**config.mk**
```make
export PLATFORM = ihp-sg13g2
export DESIGN_NAME = hconv_seq_ctrl
export DESIGN_NICKNAME = d
export VERILOG_FILES = /design/src/rtl/hconv_seq_ctrl.sv
export SDC_FILE = /design/constraint.sdc
export NUM_CORES = 1
export LEC_CHECK = 0
export BUFFER_PORTS_ARGS = -buffer_cell sg13g2_buf_2
export CAP_MARGIN = 20
export CORE_AREA = 18 18 477 342
export CTS_CLUSTER_DIAMETER = 40
export DETAILED_ROUTE_END_ITERATION = 8
export DIE_AREA = 0 0 495 360
export PLACE_DENSITY_LB_ADDON = 0.2
export SLEW_MARGIN = 20
export SYNTH_ARGS = -nofsm -noshare
export SYNTH_HDL_FRONTEND = slang
export SYNTH_SLANG_ARGS = --single-unit
```
**constraint.sdc**
```tcl
create_clock -name clk -period 2.27 [get_ports clk]
set_input_delay 0.454 -clock clk [delete_from_list [all_inputs] [get_ports clk]]
set_output_delay 0.454 -clock clk [all_outputs]
set_load 0.02 [all_outputs]
```
**src/rtl/hconv_seq_ctrl.sv**
```systemverilog
// ---------------------------------------------------------------------------
// hconv_seq_ctrl
//
// Sequencer for a free-running horizontal Gaussian convolver. It takes a
// valid/ready pixel stream from the frame reader and counts the columns and
// rows of the frame. It feeds the convolver pixel input, and it drives the
// buffer-clear and the left-edge row-end mask. It also tags the convolver
// output with a valid strobe that is delayed by the fixed pipeline latency.
//
// Frame sequence: IDLE -> CLEAR -> (ROW -> HBLK) x IM_H -> DRAIN -> IDLE.
//
// Parameters
//   IM_W  pixels per row (must equal the convolver row length)
//   IM_H  rows per frame
//   HKER  kernel taps; the row-end mask is HKER-1 bits wide
//   LAT   convolver latency, from c_hin sample to the matching c_hout
//   HBLK  zero-filled flush cycles inserted after every row
//
// Ports
//   clk        rising-edge clock
//   hres       synchronous active-high reset
//   start      single-cycle pulse; opens a frame when idle, ignored otherwise
//   s_data     upstream pixel
//   s_valid    upstream pixel valid
//   s_ready    a pixel is consumed this cycle (ROW state)
//   c_hin      convolver pixel input (zero outside accepted ROW cycles)
//   c_hclr     convolver buffer clear (CLEAR state only)
//   c_hrowend  convolver row-end mask, bit j set when col > j in ROW
//   c_hout     convolver output
//   m_data     filtered pixel (c_hout passed through)
//   m_valid    m_data corresponds to an accepted pixel
//   busy       state is not IDLE
//   frame_done one-cycle pulse on return to IDLE at the end of a frame
//   underrun   sticky; set by a ROW cycle without s_valid, cleared by
//              hres or an accepted start
// ---------------------------------------------------------------------------
module hconv_seq_ctrl #(
    parameter int IM_W = 520,
    parameter int IM_H = 520,
    parameter int HKER = 3,
    parameter int LAT  = 1043,
    parameter int HBLK = 4
) (
    input  logic            clk,
    input  logic            hres,
    input  logic            start,
    input  logic [15:0]     s_data,
    input  logic            s_valid,
    output logic            s_ready,
    output logic [15:0]     c_hin,
    output logic            c_hclr,
    output logic [HKER-2:0] c_hrowend,
    input  logic [15:0]     c_hout,
    output logic [15:0]     m_data,
    output logic            m_valid,
    output logic            busy,
    output logic            frame_done,
    output logic            underrun
);

    localparam int CW   = (IM_W > 1) ? $clog2(IM_W) : 1;
    localparam int RW   = (IM_H > 1) ? $clog2(IM_H) : 1;
    localparam int TMAX = (LAT > HBLK) ? LAT : HBLK;
    localparam int TW   = (TMAX > 1) ? $clog2(TMAX) : 1;

    localparam logic [CW-1:0] LAST_COL  = CW'(IM_W - 1);
    localparam logic [RW-1:0] LAST_ROW  = RW'(IM_H - 1);
    localparam logic [TW-1:0] LAST_BLK  = TW'(HBLK - 1);
    localparam logic [TW-1:0] LAST_DRN  = TW'(LAT - 1);

    typedef enum logic [2:0] {
        ST_IDLE,
        ST_CLEAR,
        ST_ROW,
        ST_HBLK,
        ST_DRAIN
    } state_t;

    state_t           state_q, state_d;
    logic [CW-1:0]    col_q, col_d;
    logic [RW-1:0]    row_q, row_d;
    // One timer serves both the HBLK gap and the DRAIN period; the two
    // never overlap and the timer is re-zeroed on every entry.
    logic [TW-1:0]    tmr_q, tmr_d;
    logic             done_q, done_d;
    logic             underrun_q, underrun_d;
    logic [LAT-1:0]   vld_sr_q, vld_sr_d;
    logic             vld_in;

    // -----------------------------------------------------------------------
    // State register and datapath flops
    // -----------------------------------------------------------------------
    always_ff @(posedge clk) begin
        if (hres) begin
            state_q    <= ST_IDLE;
            col_q      <= '0;
            row_q      <= '0;
            tmr_q      <= '0;
            done_q     <= 1'b0;
            underrun_q <= 1'b0;
            vld_sr_q   <= '0;
        end else begin
            state_q    <= state_d;
            col_q      <= col_d;
            row_q      <= row_d;
            tmr_q      <= tmr_d;
            done_q     <= done_d;
            underrun_q <= underrun_d;
            vld_sr_q   <= vld_sr_d;
        end
    end

    // -----------------------------------------------------------------------
    // Next-state and counter logic
    // -----------------------------------------------------------------------
    always_comb begin
        state_d    = state_q;
        col_d      = col_q;
        row_d      = row_q;
        tmr_d      = tmr_q;
        done_d     = 1'b0;
        underrun_d = underrun_q;

        unique case (state_q)
            ST_IDLE: begin
                if (start) begin
                    state_d    = ST_CLEAR;
                    col_d      = '0;
                    row_d      = '0;
                    tmr_d      = '0;
                    underrun_d = 1'b0;
                end
            end

            ST_CLEAR: begin
                state_d = ST_ROW;
                col_d   = '0;
            end

            ST_ROW: begin
                // The convolver cannot stall, so a missing pixel still
                // consumes its column slot as a zero.
                if (!s_valid) begin
                    underrun_d = 1'b1;
                end
                if (col_q == LAST_COL) begin
                    col_d   = '0;
                    tmr_d   = '0;
                    state_d = ST_HBLK;
                end else begin
                    col_d = col_q + 1'b1;
                end
            end

            ST_HBLK: begin
                if (tmr_q == LAST_BLK) begin
                    tmr_d = '0;
                    if (row_q != LAST_ROW) begin
                        row_d   = row_q + 1'b1;
                        state_d = ST_ROW;
                    end else begin
                        state_d = ST_DRAIN;
                    end
                end else begin
                    tmr_d = tmr_q + 1'b1;
                end
            end

            ST_DRAIN: begin
                if (tmr_q == LAST_DRN) begin
                    tmr_d   = '0;
                    done_d  = 1'b1;
                    state_d = ST_IDLE;
                end else begin
                    tmr_d = tmr_q + 1'b1;
                end
            end

            default: begin
                state_d = ST_IDLE;
            end
        endcase
    end

    // -----------------------------------------------------------------------
    // Valid tagging: accepted pixels ride a LAT-deep shift register so that
    // the tail lines up with the matching convolver output.
    // -----------------------------------------------------------------------
    always_comb begin
        vld_in = (state_q == ST_ROW) && s_valid;
        if (LAT > 1) begin
            vld_sr_d = {vld_sr_q[LAT-2:0], vld_in};
        end else begin
            vld_sr_d = LAT'(vld_in);
        end
    end

    // -----------------------------------------------------------------------
    // Outputs
    // -----------------------------------------------------------------------
    always_comb begin
        s_ready    = (state_q == ST_ROW);
        c_hin      = ((state_q == ST_ROW) && s_valid) ? s_data : '0;
        c_hclr     = (state_q == ST_CLEAR);
        busy       = (state_q != ST_IDLE);
        m_valid    = vld_sr_q[LAT-1];
        m_data     = c_hout;
        frame_done = done_q;
        underrun   = underrun_q;

        // Tap j reaches back j+1 pixels; it is only meaningful once that many
        // pixels of the current row have entered, which zero-pads the left edge.
        c_hrowend = '0;
        for (int unsigned j = 0; j < HKER - 1; j++) begin
            c_hrowend[j] = (state_q == ST_ROW) && (32'(col_q) > j);
        end
    end

endmodule

```
**ihp-sg13g2_excerpts/config.mk**
```make
# Some lines of ihp-sg13g2/config.mk
# The design's config.mk overrides what is set with ?=.
export DONT_USE_CELLS += \
sg13g2_lgcp_1 \
sg13g2_sighold \
sg13g2_slgcp_1 \
sg13g2_dfrbp_2
export IO_PLACER_V ?= Metal2
export IO_PLACER_H ?= Metal3
export CORE_MARGIN ?= 17.5
export PLACE_DENSITY ?= 0.65
export MIN_ROUTING_LAYER    ?= Metal2
export MAX_ROUTING_LAYER    ?= Metal5
```
**ihp-sg13g2_excerpts/tech.lef**
```lef
# Some lines of ihp-sg13g2/lef/sg13g2_tech.lef
LAYER Metal1
  TYPE ROUTING ;
  DIRECTION HORIZONTAL ;
  PITCH 0.42 ;
  WIDTH 0.16 ;
END Metal1
LAYER Metal2
  TYPE ROUTING ;
  DIRECTION VERTICAL ;
  PITCH 0.48 ;
  WIDTH 0.20 ;
END Metal2
LAYER Metal3
  TYPE ROUTING ;
  DIRECTION HORIZONTAL ;
  PITCH 0.42 ;
  WIDTH 0.20 ;
END Metal3
LAYER Metal4
  TYPE ROUTING ;
  DIRECTION VERTICAL ;
  PITCH 0.48 ;
  WIDTH 0.20 ;
END Metal4
LAYER Metal5
  TYPE ROUTING ;
  DIRECTION HORIZONTAL ;
  PITCH 0.42 ;
  WIDTH 0.20 ;
END Metal5
# Some lines of ihp-sg13g2/lef/sg13g2_stdcell.lef
SITE CoreSite
  CLASS CORE ;
  SIZE 0.48 BY 3.78 ;
END CoreSite
```
**ihp-sg13g2_excerpts/setRC.tcl**
```tcl
# Some lines of ihp-sg13g2/setRC.tcl
# Resistance in kohm and capacitance in pF, per um of wire. Final timing uses extracted values instead.
set_layer_rc -layer Metal2 -resistance 2.53519E-03 -capacitance 1.69121E-04
set_layer_rc -layer Metal3 -resistance 1.54329E-03 -capacitance 1.82832E-04
set_layer_rc -layer Metal4 -resistance 6.31424E-04 -capacitance 1.66454E-04
set_layer_rc -layer Metal5 -resistance 6.84051E-04 -capacitance 8.57431E-05
set_wire_rc -signal -resistance 2.07259E-03 -capacitance 1.73072E-04
set_wire_rc -clock -resistance 2.48603E-03 -capacitance 1.44812E-04
```
**ihp-sg13g2_excerpts/cells.lib**
```liberty
/* Parts of the Liberty data used for synthesis and timing (excerpt, values as in the source).
   Cells: for some kinds of gate, the type with the most instances after synthesis of run 1. Some
   cells of the worst setup path after synthesis of run 1 are included. Some of that path's arcs
   have their delay table, in full. Everything else is left out. */
/* ihp-sg13g2/lib/sg13g2_stdcell_typ_1p20V_25C.lib */
library (sg13g2_stdcell_typ_1p20V_25C) {
  delay_model : table_lookup;
  capacitive_load_unit (1,pf);
  leakage_power_unit : "1pW";
  time_unit : "1ns";
  voltage_unit : "1V";
  input_threshold_pct_fall : 50;
  input_threshold_pct_rise : 50;
  nom_temperature : 25;
  nom_voltage : 1.2;
  output_threshold_pct_fall : 50;
  output_threshold_pct_rise : 50;
  slew_lower_threshold_pct_fall : 20;
  slew_lower_threshold_pct_rise : 20;
  slew_upper_threshold_pct_fall : 80;
  slew_upper_threshold_pct_rise : 80;
  operating_conditions (sg13g2_stdcell_typ_1p20V_25C) {
    process : 1;
    temperature : 25;
    voltage : 1.2;
  }
  lu_table_template (TIMING_DELAY_7x7ds1) {
    variable_1 : input_net_transition;
    variable_2 : total_output_net_capacitance;
  }
  cell (sg13g2_and2_1) {
    area : 9.072;
    cell_leakage_power : 137.61;
    pin (X) {
      direction : "output";
      function : "(A*B)";
      max_capacitance : 0.3;
      timing () {
        related_pin : "B";
        timing_sense : positive_unate;
        timing_type : combinational;
        cell_rise (TIMING_DELAY_7x7ds1) {
          index_1 ("0.0186, 0.0966, 0.174, 0.3294, 0.6408, 1.263, 2.5074");
          index_2 ("0.001, 0.0234, 0.039, 0.0648, 0.108, 0.18, 0.3");
          values ( \
            "0.0708644, 0.139707, 0.183297, 0.254913, 0.374553, 0.573992, 0.906072", \
            "0.101782, 0.171414, 0.21506, 0.286705, 0.406499, 0.60576, 0.938076", \
            "0.12286, 0.19369, 0.237393, 0.309169, 0.428788, 0.628273, 0.960245", \
            "0.153264, 0.226618, 0.270243, 0.341977, 0.461873, 0.661303, 0.993491", \
            "0.194895, 0.275986, 0.319144, 0.390797, 0.510158, 0.709518, 1.04161", \
            "0.249501, 0.343695, 0.388548, 0.460117, 0.57928, 0.778562, 1.11102", \
            "0.321032, 0.436225, 0.485923, 0.559083, 0.679413, 0.879465, 1.2122" \
          );
        }
      }
    }
    pin (A) {
      direction : "input";
      capacitance : 0.00254256;
    }
    pin (B) {
      direction : "input";
      capacitance : 0.00253612;
    }
  }
  cell (sg13g2_buf_1) {
    area : 7.2576;
    cell_leakage_power : 110.317;
    pin (X) {
      direction : "output";
      function : "A";
      max_capacitance : 0.3;
    }
    pin (A) {
      direction : "input";
      capacitance : 0.00226339;
    }
  }
  cell (sg13g2_buf_4) {
    area : 14.5152;
    pin (X) {
      direction : "output";
      function : "A";
      max_capacitance : 1.2;
      timing () {
        related_pin : "A";
        timing_sense : positive_unate;
        timing_type : combinational;
        cell_rise (TIMING_DELAY_7x7ds1) {
          index_1 ("0.0186, 0.0966, 0.174, 0.3294, 0.6408, 1.263, 2.5074");
          index_2 ("0.001, 0.0936, 0.156, 0.2592, 0.432, 0.72, 1.2");
          values ( \
            "0.0708627, 0.146472, 0.190494, 0.262318, 0.382614, 0.582578, 0.915767", \
            "0.112562, 0.189354, 0.233147, 0.305124, 0.425221, 0.625319, 0.958699", \
            "0.142069, 0.221334, 0.264958, 0.336668, 0.456993, 0.657009, 0.989728", \
            "0.186016, 0.270647, 0.313167, 0.384914, 0.504516, 0.704125, 1.03711", \
            "0.250398, 0.343617, 0.387176, 0.458528, 0.576566, 0.774763, 1.10751", \
            "0.343592, 0.452729, 0.497676, 0.567669, 0.685707, 0.882699, 1.21466", \
            "0.476174, 0.609273, 0.659483, 0.731131, 0.84833, 1.04444, 1.3752" \
          );
        }
      }
    }
    pin (A) {
      direction : "input";
      capacitance : 0.00370215;
    }
  }
  cell (sg13g2_dfrbpq_1) {
    area : 48.9888;
    cell_leakage_power : 510.516;
    pin (Q) {
      direction : "output";
      function : "IQ";
      max_capacitance : 0.3;
      timing () {
        related_pin : "CLK";
        timing_sense : non_unate;
        timing_type : rising_edge;
        cell_fall (TIMING_DELAY_7x7ds1) {
          index_1 ("0.0186, 0.0966, 0.174, 0.3294, 0.6408, 1.263, 2.5074");
          index_2 ("0.001, 0.0234, 0.039, 0.0648, 0.108, 0.18, 0.3");
          values ( \
            "0.154285, 0.209118, 0.243731, 0.300859, 0.396453, 0.555453, 0.820278", \
            "0.191894, 0.246853, 0.281603, 0.338701, 0.434144, 0.593605, 0.857955", \
            "0.217177, 0.272107, 0.306819, 0.363899, 0.459339, 0.618299, 0.883161", \
            "0.253708, 0.308658, 0.343414, 0.400468, 0.495945, 0.654813, 0.919667", \
            "0.304544, 0.359502, 0.394272, 0.451322, 0.546755, 0.705678, 0.97054", \
            "0.373717, 0.428682, 0.463415, 0.520528, 0.615938, 0.774976, 1.03977", \
            "0.460282, 0.51517, 0.549932, 0.607023, 0.702482, 0.861511, 1.12629" \
          );
        }
      }
    }
    pin (CLK) {
      direction : "input";
      capacitance : 0.00276968;
    }
    pin (D) {
      direction : "input";
      capacitance : 0.00141962;
    }
    pin (RESET_B) {
      direction : "input";
      capacitance : 0.00508666;
    }
    ff (IQ,IQN) {
      clear : "RESET_B'";
      clocked_on : "CLK";
      next_state : "D";
    }
  }
  cell (sg13g2_nor2b_1) {
    area : 9.072;
    cell_leakage_power : 130.258;
    pin (Y) {
      direction : "output";
      function : "!(A+!B_N)";
      max_capacitance : 0.3;
    }
    pin (A) {
      direction : "input";
      capacitance : 0.00292348;
    }
    pin (B_N) {
      direction : "input";
      capacitance : 0.00226593;
    }
  }
}
```
* Use of the excerpt's cells after synthesis of run 1
Instances and area:
- dfrbpq_1 | number 1079, total area 52858.9 um2
- nor2b_1 | number 1048, total area 9507.5 um2
- buf_1 | number 144, total area 1045.1 um2
- and2_1 | number 33, total area 299.4 um2
- buf_4 | number 5, total area 72.6 um2
- other types (29) | number 205, total area 2033.8 um2
- all cells | number 2514, total area 65817.2 um2

* Worst setup path after synthesis of run 1, arc by arc
Ideal clock, no wire load.
Launch: path type reg-to-output, clock arrival at the launching flip-flop 0.0000 ns
Arc by arc:
- dfrbpq_1 | arc CLK->Q, edges rise->fall, slew at the input 0.0000 ns, load capacitance 0.0036 pF, arc delay 0.1515 ns, arrival at the output 0.1515 ns
- buf_4 | arc A->X, edges fall->fall, slew at the input 0.0218 ns, load capacitance 0.0330 pF, arc delay 0.0862 ns, arrival at the output 0.2377 ns
- nor2_2 | arc B->Y, edges fall->rise, slew at the input 0.0397 ns, load capacitance 0.0184 pF, arc delay 0.0926 ns, arrival at the output 0.3302 ns
- nand2_2 | arc B->Y, edges rise->fall, slew at the input 0.0953 ns, load capacitance 0.0243 pF, arc delay 0.1142 ns, arrival at the output 0.4444 ns
- inv_1 | arc A->Y, edges fall->rise, slew at the input 0.0879 ns, load capacitance 0.0282 pF, arc delay 0.1365 ns, arrival at the output 0.5809 ns
- and2_1 | arc B->X, edges rise->rise, slew at the input 0.1271 ns, load capacitance 0.0039 pF, arc delay 0.1190 ns, arrival at the output 0.6999 ns
- buf_4 | arc A->X, edges rise->rise, slew at the input 0.0322 ns, load capacitance 0.0205 pF, arc delay 0.0941 ns, arrival at the output 0.7940 ns
- buf_2 | arc A->X, edges rise->rise, slew at the input 0.0382 ns, load capacitance 0.0259 pF, arc delay 0.1037 ns, arrival at the output 0.8977 ns
- and2_1 | arc B->X, edges rise->rise, slew at the input 0.0639 ns, load capacitance 0.0200 pF, arc delay 0.1476 ns, arrival at the output 1.0453 ns
At the end point: arrival time 1.0453 ns, data required time 1.8160 ns, path slack 0.7707 ns

==> results of run 1 <==
## per-stage QoR
| stage | area, um2 | cells |
|---|---|---|
| after floorplan | 73600 | 3592 |
| after global placement | 74400 | 3676 |
| after detailed placement | 74400 | 3676 |
| after CTS | 84800 | 3960 |
| after global routing | 84800 | 3960 |
| final | 84800 | 3960 |
## area by class of cell
cell class                 instances  area share [%]
tie                             1079            9.23
clock buffer                     230            11.9
inverter                          18           0.116
multi-input combinational       1261            13.8
clock inverter                    54           0.430
timing repair buffer             239            2.29
sequential                      1079            62.3
## Yosys cell counts (8+ instances only)
cell / number / area [um2]
a21o_1: 10 / 127
a21oi_1: 20 / 181
and2_1: 33 / 299
buf_1: 144 / 1050
dfrbpq_1: 1079 / 52900
inv_1: 18 / 98.0
nand2_1: 19 / 138
nand3_1: 12 / 109
nand4_1: 8 / 87.1
nor2_1: 25 / 181
nor2b_1: 1048 / 9510
nor3_1: 11 / 99.8
nor4_1: 8 / 87.1
o21ai_1: 11 / 99.8
xnor2_1: 10 / 145
## routing by layer
layer | part of all wire, % | vias to the layer above | global-route usage, %
Metal5 | 0 | - | 0
Metal4 | 0.67 | 0 | 0.0253
Metal3 | 47 | 62 | 9.00
Metal2 | 52 | 6434 | 11.2
Metal1 | - | 10400 | -
## cell families (layout without fill, tap and decap cells)
kind of cell / Yosys count / in the layout / synth area share, %
AOI/OAI and AO/OA: 54 / 54 / 0.879
xor gates and xnor gates: 14 / 14 / 0.309
buffers and inverters: 173 / 541 / 1.95
DFF: 1079 / 1079 / 80.3
muxes: 2 / 2 / 0.0551
other: 1 / 1079 / 0.0110
and+or+nand+nor: 1191 / 1191 / 16.5
## registers in the layout (all words and copies together), names as in the netlist
register and count:
vld_sr_q 1043, row_q 10, tmr_q 11, state_q 3, underrun 1, col_q 10, frame_done 1
## critical path: stages (launching register included)
cell,delay (ns)
dfrbpq_1,0.20
nor2_2,0.13
nand2_2,0.16
inv_1,0.13
and2_2,0.21
buf_1,0.17
and2_1,0.12
buf_2,0.10
## power groups by stage
stage,sequential [W],clock (W),combinational [W]
6_report,0.0258,0.0203,0.000541
5_1_grt,0.0258,0.0214,0.000638
4_1_cts,0.0258,0.0207,0.000525
3_5_place_dp,0.0260,0,0.000523
3_3_place_gp,0.0260,0,0.000524
2_1_floorplan,0.0260,0,0.000403
## how the worst max path moves through the flow
stage,from,end,cells after the start
final,state_q[2],c_hin[14],7
after global routing,state_q[2],c_hin[14],7
after CTS,state_q[2],c_hin[14],7
after detailed placement,state_q[2],c_hin[14],7
after global placement,state_q[2],c_hin[5],7
after floorplan,state_q[0],c_hin[10],8
==> impl_metrics.csv, run 1 <==
group,metric,value,unit
status,status,"complete, but fails checks",
status,violations,"fanout limit",
global_route,grt_pass1_vias,18900,
sta,finalMaxSlewViolations,0,
clock_network,ctsRootBufferMaster,"buf_16",
die,die_area,178000,um2
run,max-cap-violations,0,
worst_setup_path,end_kind,"output pin",
sta,skew,0.00845,ns
global_route,grt_max_degree,17,
routing,drtIter0Drc,400,
place,pre_cts_ws,0.523,ns
die,initial_utilization,44.7,%
yosys,yosysWarnings,1,
finish,regArea,52900,um2
global_route,grt_overflow_total,0,
finish,fin_util,57.6,%
die,die_w,495,um
worst_setup_path,ff2ff_setup_slack,0.79,ns
yosys,postSynthAreaPerCell,26.2,um2
sta,rsz0062_at_grt,"false",
finish,areaGrowthSynthToFinish,28.9,%
place,dp_hpwl,43700,um
die,pin_count,76,
finish,drive_above_1_share,8.43,%
finish,layout_common_cells,"dfrbpq_1, tiehi, nor2b_1",
routing,dr.pass1.iters,4,
routing,vias_per_cell,4.28,
worst_setup_path,worst_setup_path_start_kind,"flip-flop",
clock_network,numClockSinks,1079,
sta,fin_ws,0.192,ns
sta,finalCritPeriodShare,91.6,%
power_and_ir_drop,total_power,0.0467,W
sta,clock.fmax,481,MHz
yosys,ys_ff_latch,1079,
sta,tns,0,ns
die,nWellTaps,0,
routing,drcViolationCount,0,
finish,fillers,7118,
global_route,grt.total_usage,5.02,%
yosys,synth-seq-area-share,80.3,%
hold_path,hold_end,"vld_sr_q[492]",
finish,layout.nets,3921,
power_and_ir_drop,powerDensity,550,nW/um2
power_and_ir_drop,p_int,0.0402,W
routing,vias,16900,
yosys,synthCells,2514,
hold_path,worstHoldPathType,"flip-flop to flip-flop",
sta,drv_fanout,1,
worst_setup_path,crit_type,"flip-flop to output pin",
clock_network,cts_setup_buffers,0,
clock_network,cts_resized,0,
finish,antenna_cells,0,
sta,finalHoldViolations,0,
clock_network,h-tree-depth,5,
routing,wl_metal2,34900,um
clock_network,cts_tree,"built",
power_and_ir_drop,p_leak,4500,nW
power_and_ir_drop,seq_power_share,55.2,%
clock_network,cts_hold_buffers,0,
yosys,syn_area,65800,um2
sta,slew-limit-headroom,81.0,%
routing,wirelength,67000,um
global_route,grt_first_pass_wirelength,113000,um
die,coreArea,147000,um2
power_and_ir_drop,swShare,14.0,%
worst_setup_path,r2r_cells,5,
hold_path,holdPathStages,1,
clock_network,cts-buffers-inserted,207,
routing,wl_per_cell,16.9,um
clock_network,cts_max_path_buffers,4,
power_and_ir_drop,ir_drop,6010,uV
power_and_ir_drop,comb_power_share,1.2,%
clock_network,clock_latency,0.41,ns
sta,setup_viol,0,
worst_setup_path,crit_fanout,8,
finish,multi_input_area,11700,um2
worst_setup_path,reg2reg_from,"col_q[3]",
die,rows,85,
die,chipHeight,360,um
routing,route.metal3.wl,31700,um
worst_setup_path,required,1.82,ns
worst_setup_path,worstPathArrival,1.62,ns
yosys,ys.flop_type,"dfrbpq_1",
routing,drt.antenna.violating_nets,0,
place,port_buffers,43,
power_and_ir_drop,p_sw,0.00651,W
worst_setup_path,timing.rr.end,"tmr_q[6]",
place,gp_congestion,0.470,
routing,wl_metal4,451,um
sta,fin_hold_ws,0.247,ns
power_and_ir_drop,p_clk_share,43.6,%
yosys,synth.distinct_cells,34,
sta,fin_crit,2.08,ns
clock_network,path_clk_slew,0.02,ns
hold_path,worstHoldStart,"vld_sr_q[491]",
global_route,antenna_found_initial,0,
sta,tightest_slew,0.477,ns
(Power assumes the default switching activity.)
==> inputs of run 2 (changes only) <==
Settings changed: SKIP_CTS_REPAIR_TIMING set to 1.
Clock period 2.27 ns to 2.4 ns, I/O delays scaled along.
==> impl_metrics.csv, run 2 (synthesis results as in run 1) <==
group,metric,value,unit
status,status,"complete, but fails checks",
status,violations,"fanout limit",
sta,finalMaxSlewViolations,0,
finish,fin_cells,3956,
worst_setup_path,required,1.92,ns
global_route,grt_first_pass_wirelength,113000,um
sta,fin_hold_ws,0.240,ns
power_and_ir_drop,p_leak,4490,nW
finish,antenna_cells,0,
clock_network,cts_max_path_buffers,4,
die,coreArea,147000,um2
routing,dr.pass1.iters,4,
worst_setup_path,ff2ff_setup_slack,0.81,ns
die,initial_utilization,44.7,%
clock_network,clock_latency,0.41,ns
sta,clock.fmax,463,MHz
hold_path,holdPathStages,1,
finish,layout_common_cells,"dfrbpq_1, tiehi, nor2b_1",
routing,wl_per_cell,17.0,um
die,chipHeight,360,um
finish,top_regs,"vld_sr_q: 1043 flops, tmr_q: 11 flops",
clock_network,numClockSinks,1079,
routing,drt.antenna.violating_nets,0,
power_and_ir_drop,powerDensity,521,nW/um2
worst_setup_path,timing.rr.end,"row_q[6]",
finish,layout.nets,3919,
sta,fin_crit,2.16,ns
finish,largest_reg_flops,1043,
place,port_buffers,43,
clock_network,path_clk_slew,0.02,ns
worst_setup_path,crit_type,"flip-flop to output pin",
die,rows,85,
worst_setup_path,worstPathArrival,1.68,ns
worst_setup_path,crit_fanout,8,
clock_network,ctsRootBufferMaster,"buf_16",
finish,multi_input_area,11700,um2
die,pin_count,76,
worst_setup_path,reg2reg_from,"tmr_q[7]",
global_route,grt_overflow_total,0,
worst_setup_path,worst_setup_path_start_kind,"flip-flop",
hold_path,worstHoldStart,"vld_sr_q[63]",
routing,vias,17000,
clock_network,cts-buffers-inserted,207,
global_route,grt.total_usage,5.05,%
finish,drive_above_1_share,8.19,%
clock_network,cts_tree,"built",
sta,drv_fanout,1,
worst_setup_path,end_kind,"output pin",
global_route,grt_pass1_vias,19100,
finish,fin_util,57.5,%
worst_setup_path,crit_chain,"nor2_2, nand2_2, inv_1, and2_2, buf_2, buf_1, and2_1, buf_2",
worst_setup_path,crit_top_cell,"buf_2",
sta,fin_ws,0.242,ns
place,pre_cts_ws,0.551,ns
finish,fillers,7125,
hold_path,worstHoldPathType,"flip-flop to flip-flop",
worst_setup_path,slowest_stage,"dfrbpq_1",
sta,setup_viol,0,
die,die_w,495,um
finish,regArea,52900,um2
place,gp_congestion,0.470,
sta,slew-limit-headroom,82.9,%
finish,areaGrowthSynthToFinish,28.7,%
routing,wirelength,67300,um
sta,finalCritPeriodShare,89.9,%
die,die_area,178000,um2
clock_network,h-tree-depth,5,
routing,vias_per_cell,4.29,
worst_setup_path,critPathMaxStageDelay,0.21,ns
global_route,antenna_found_initial,0,
sta,finalHoldViolations,0,
routing,drcViolationCount,0,
sta,rsz0062_at_grt,"false",
place,dp_cells,3674,
sta,tightest_slew,0.428,ns
finish,largest_register,"vld_sr_q",
sta,skew,0.0186,ns
global_route,grt_max_degree,17,
run,max-cap-violations,0,
routing,drtIter0Drc,435,
hold_path,hold_end,"vld_sr_q[64]",
worst_setup_path,cp_top_family,"simple AND/OR/NAND/NOR gates",
power_and_ir_drop,ir_drop,14500,uV
die,nWellTaps,0,
place,dp_hpwl,44100,um
worst_setup_path,critical_path_buf_inv_count,4,
sta,tns,0,ns
worst_setup_path,r2r_cells,5,
[run 2: changes by cell type in the layout (fill, tap and decap cells not counted), sizes merged]
cell | previous run | this run
buf | 469 | 464
inv | 72 | 73
[run 2: report_power, final]
| part | internal, W | total (W) | switching [W] |
|---|---|---|---|
| Clock | 0.0135 | 0.0192 | 0.00573 |
| Combinational | 0.0000908 | 0.000505 | 0.000414 |
| Sequential | 0.0244 | 0.0244 | 0.00000655 |
| Total | 0.0379 | 0.0441 | 0.00615 |
[run 2: worst max path at each step]
stage | startpoint | end | slack, ns | depth (start not counted)
2_1_floorplan | state_q[0] | c_hin[10] | 0.87 | 8
3_3_place_gp | state_q[2] | c_hin[12] | 0.61 | 8
3_5_place_dp | state_q[2] | c_hin[12] | 0.55 | 8
4_1_cts | state_q[2] | c_hin[7] | 0.08 | 8
5_1_grt | state_q[0] | c_hin[12] | 0.06 | 8
6_report | state_q[2] | c_hin[7] | 0.24 | 8
[run 2: layer usage]
metal   vias to the layer above  part of all wire (%)  wire length (um)  GRT usage (%)
Metal5                        -                     0                 0              0
Metal4                        0                  0.21               144        0.00919
Metal3                       38                    47             31800           9.07
Metal2                     6494                    53             35400           11.3
Metal1                    10400                     -                 -              -
[run 2: layout make-up]
type | instances | share of cell area (%)
Clock buffer | 227 | 11.8
Clock inverter | 55 | 0.420
Inverter | 18 | 0.116
Multi-Input combinational cell | 1261 | 13.8
Sequential cell | 1079 | 62.4
Tie cell | 1079 | 9.24
Timing Repair Buffer | 237 | 2.20
[run 2: per-stage QoR]
step	instance area, um2	power, W
after floorplan	73600	0.0250
after global placement	74300	0.0251
after detailed placement	74300	0.0251
after CTS	84700	0.0444
after global routing	84700	0.0452
final	84700	0.0441
==> inputs of run 3 (changes only) <==
Settings changed: SETUP_SLACK_MARGIN set to 0.3.
==> impl_metrics.csv, run 3 (synthesis results as in run 1) <==
group,metric,value,unit
worst_setup_path,crit_top_cell,"buf_1",
clock_network,cts_tree,"built",
sta,clock.fmax,509,MHz
worst_setup_path,timing.rr.end,"row_q[6]",
clock_network,path_clk_slew,0.02,ns
global_route,grt_overflow_total,0,
worst_setup_path,worst_setup_path_start_kind,"flip-flop",
sta,setup_viol,0,
power_and_ir_drop,powerDensity,520,nW/um2
global_route,antenna_found_initial,0,
sta,fin_crit,1.97,ns
global_route,grt_pass1_vias,19100,
worst_setup_path,r2r_cells,5,
finish,layout_common_cells,"tiehi, dfrbpq_1, nor2b_1",
finish,areaGrowthSynthToFinish,28.9,%
worst_setup_path,critPathMaxStageDelay,0.21,ns
die,initial_utilization,44.7,%
finish,largest_reg_flops,1043,
run,max-cap-violations,0,
worst_setup_path,reg2reg_from,"tmr_q[7]",
sta,finalMaxSlewViolations,0,
worst_setup_path,crit_start,"state_q[2]",
routing,vias_per_cell,4.29,
finish,drive_above_1_share,8.29,%
sta,tightest_slew,0.430,ns
sta,drv_fanout,1,
status,violations,"fanout limit",
clock_network,ctsRootBufferMaster,"buf_16",
routing,wl_per_cell,17.0,um
sta,rsz0062_at_grt,"true",
worst_setup_path,crit_chain,"nor2_2, nand2_2, inv_2, and2_2, buf_1, buf_1, buf_1, buf_1, and2_1, buf_2",
die,rows,85,
clock_network,h-tree-depth,5,
finish,top_regs,"vld_sr_q: 1043 flops, tmr_q: 11 flops",
place,pre_cts_ws,0.551,ns
place,dp_hpwl,44100,um
worst_setup_path,crit_fanout,5,
routing,drt.antenna.violating_nets,0,
die,die_w,495,um
worst_setup_path,end_kind,"output pin",
sta,fin_ws,0.435,ns
finish,largest_register,"vld_sr_q",
sta,skew,0.0170,ns
global_route,grt_max_degree,17,
worst_setup_path,crit_path_end,"c_hin[0]",
die,nWellTaps,0,
power_and_ir_drop,p_leak,4490,nW
global_route,grt_first_pass_wirelength,113000,um
clock_network,cts-buffers-inserted,207,
finish,fillers,7114,
worst_setup_path,worstPathArrival,1.49,ns
finish,antenna_cells,0,
routing,wirelength,67600,um
power_and_ir_drop,ir_drop,14500,uV
worst_setup_path,crit_type,"flip-flop to output pin",
routing,vias,17000,
worst_setup_path,required,1.92,ns
sta,finalHoldViolations,0,
die,coreArea,147000,um2
sta,tns,0,ns
hold_path,worstHoldPathType,"flip-flop to flip-flop",
sta,slew-limit-headroom,82.8,%
status,status,"complete, but fails checks",
clock_network,numClockSinks,1079,
global_route,grt.total_usage,5.05,%
routing,drcViolationCount,0,
worst_setup_path,slowest_stage,"dfrbpq_1",
die,chipHeight,360,um
finish,final_common_cell,"tiehi",
routing,drtIter0Drc,432,
place,port_buffers,43,
clock_network,clock_latency,0.41,ns
die,die_area,178000,um2
worst_setup_path,ff2ff_setup_slack,0.80,ns
clock_network,cts_max_path_buffers,4,
sta,finalCritPeriodShare,81.9,%
die,pin_count,76,
place,gp_congestion,0.470,
finish,layout.nets,3931,
routing,dr.pass1.iters,4,
[run 3: changes by cell type in the layout (fill, tap and decap cells not counted), sizes merged]
cell,before,now
buf,464,476
[run 3: cell type report]
cell class | count | area, um2 | area share (%)
inverter | 18 | 99.8 | 0.118
sequential | 1079 | 52900 | 62.3
tie | 1079 | 7830 | 9.23
clock buffer | 227 | 10000 | 11.8
multi-input combinational | 1261 | 11700 | 13.8
timing repair buffer | 249 | 1990 | 2.34
clock inverter | 55 | 356 | 0.419
[run 3: critical path: cells and delay by family, from the launching register on]
kind / cells / cell delay [ns]
simple gates: 4 / 0.45
buf+inv: 6 / 0.44
flops: 1 / 0.21
[run 3: per-layer routing]
| metal | global-route usage, % | vias to the layer above | routed length [um] |
|---|---|---|---|
| Metal2 | 11.3 | 6513 | 35400 |
| Metal5 | 0 | - | 0 |
| Metal3 | 9.07 | 41 | 31900 |
| Metal4 | 0.00919 | 0 | 279 |
| Metal1 | - | 10500 | - |
[run 3: per-stage QoR]
| step | instance area (um2) | hold WS [ns] | instances | utilization [%] | power (W) |
|---|---|---|---|---|---|
| floorplan | 73600 | 0.246 | 3592 | - | 0.0250 |
| global placement | 74300 | 0.247 | 3674 | 50.5 | 0.0251 |
| detailed placement | 74300 | 0.248 | 3674 | 50.5 | 0.0251 |
| CTS | 84700 | 0.232 | 3956 | 57.5 | 0.0444 |
| global route | 84800 | 0.181 | 3968 | 57.6 | 0.0452 |
| finish | 84800 | 0.241 | 3968 | 57.6 | 0.0441 |
[run 3: worst min path at each step]
stage / from / endpoint / slack, ns / cells after the start
5_1_grt: vld_sr_q[1024] / vld_sr_q[1025] / 0.18 / 1
4_1_cts: vld_sr_q[838] / vld_sr_q[839] / 0.23 / 1
3_3_place_gp: vld_sr_q[273] / vld_sr_q[274] / 0.25 / 1
2_1_floorplan: vld_sr_q[999] / vld_sr_q[1000] / 0.25 / 1
6_report: vld_sr_q[63] / vld_sr_q[64] / 0.24 / 1
3_5_place_dp: vld_sr_q[108] / vld_sr_q[109] / 0.25 / 1
[run 3: power by group]
part / total [W] / switching [W] / internal (W)
Combinational: 0.000513 / 0.000416 / 0.0000963
Sequential: 0.0244 / 0.00000672 / 0.0244
Clock: 0.0192 / 0.00573 / 0.0135
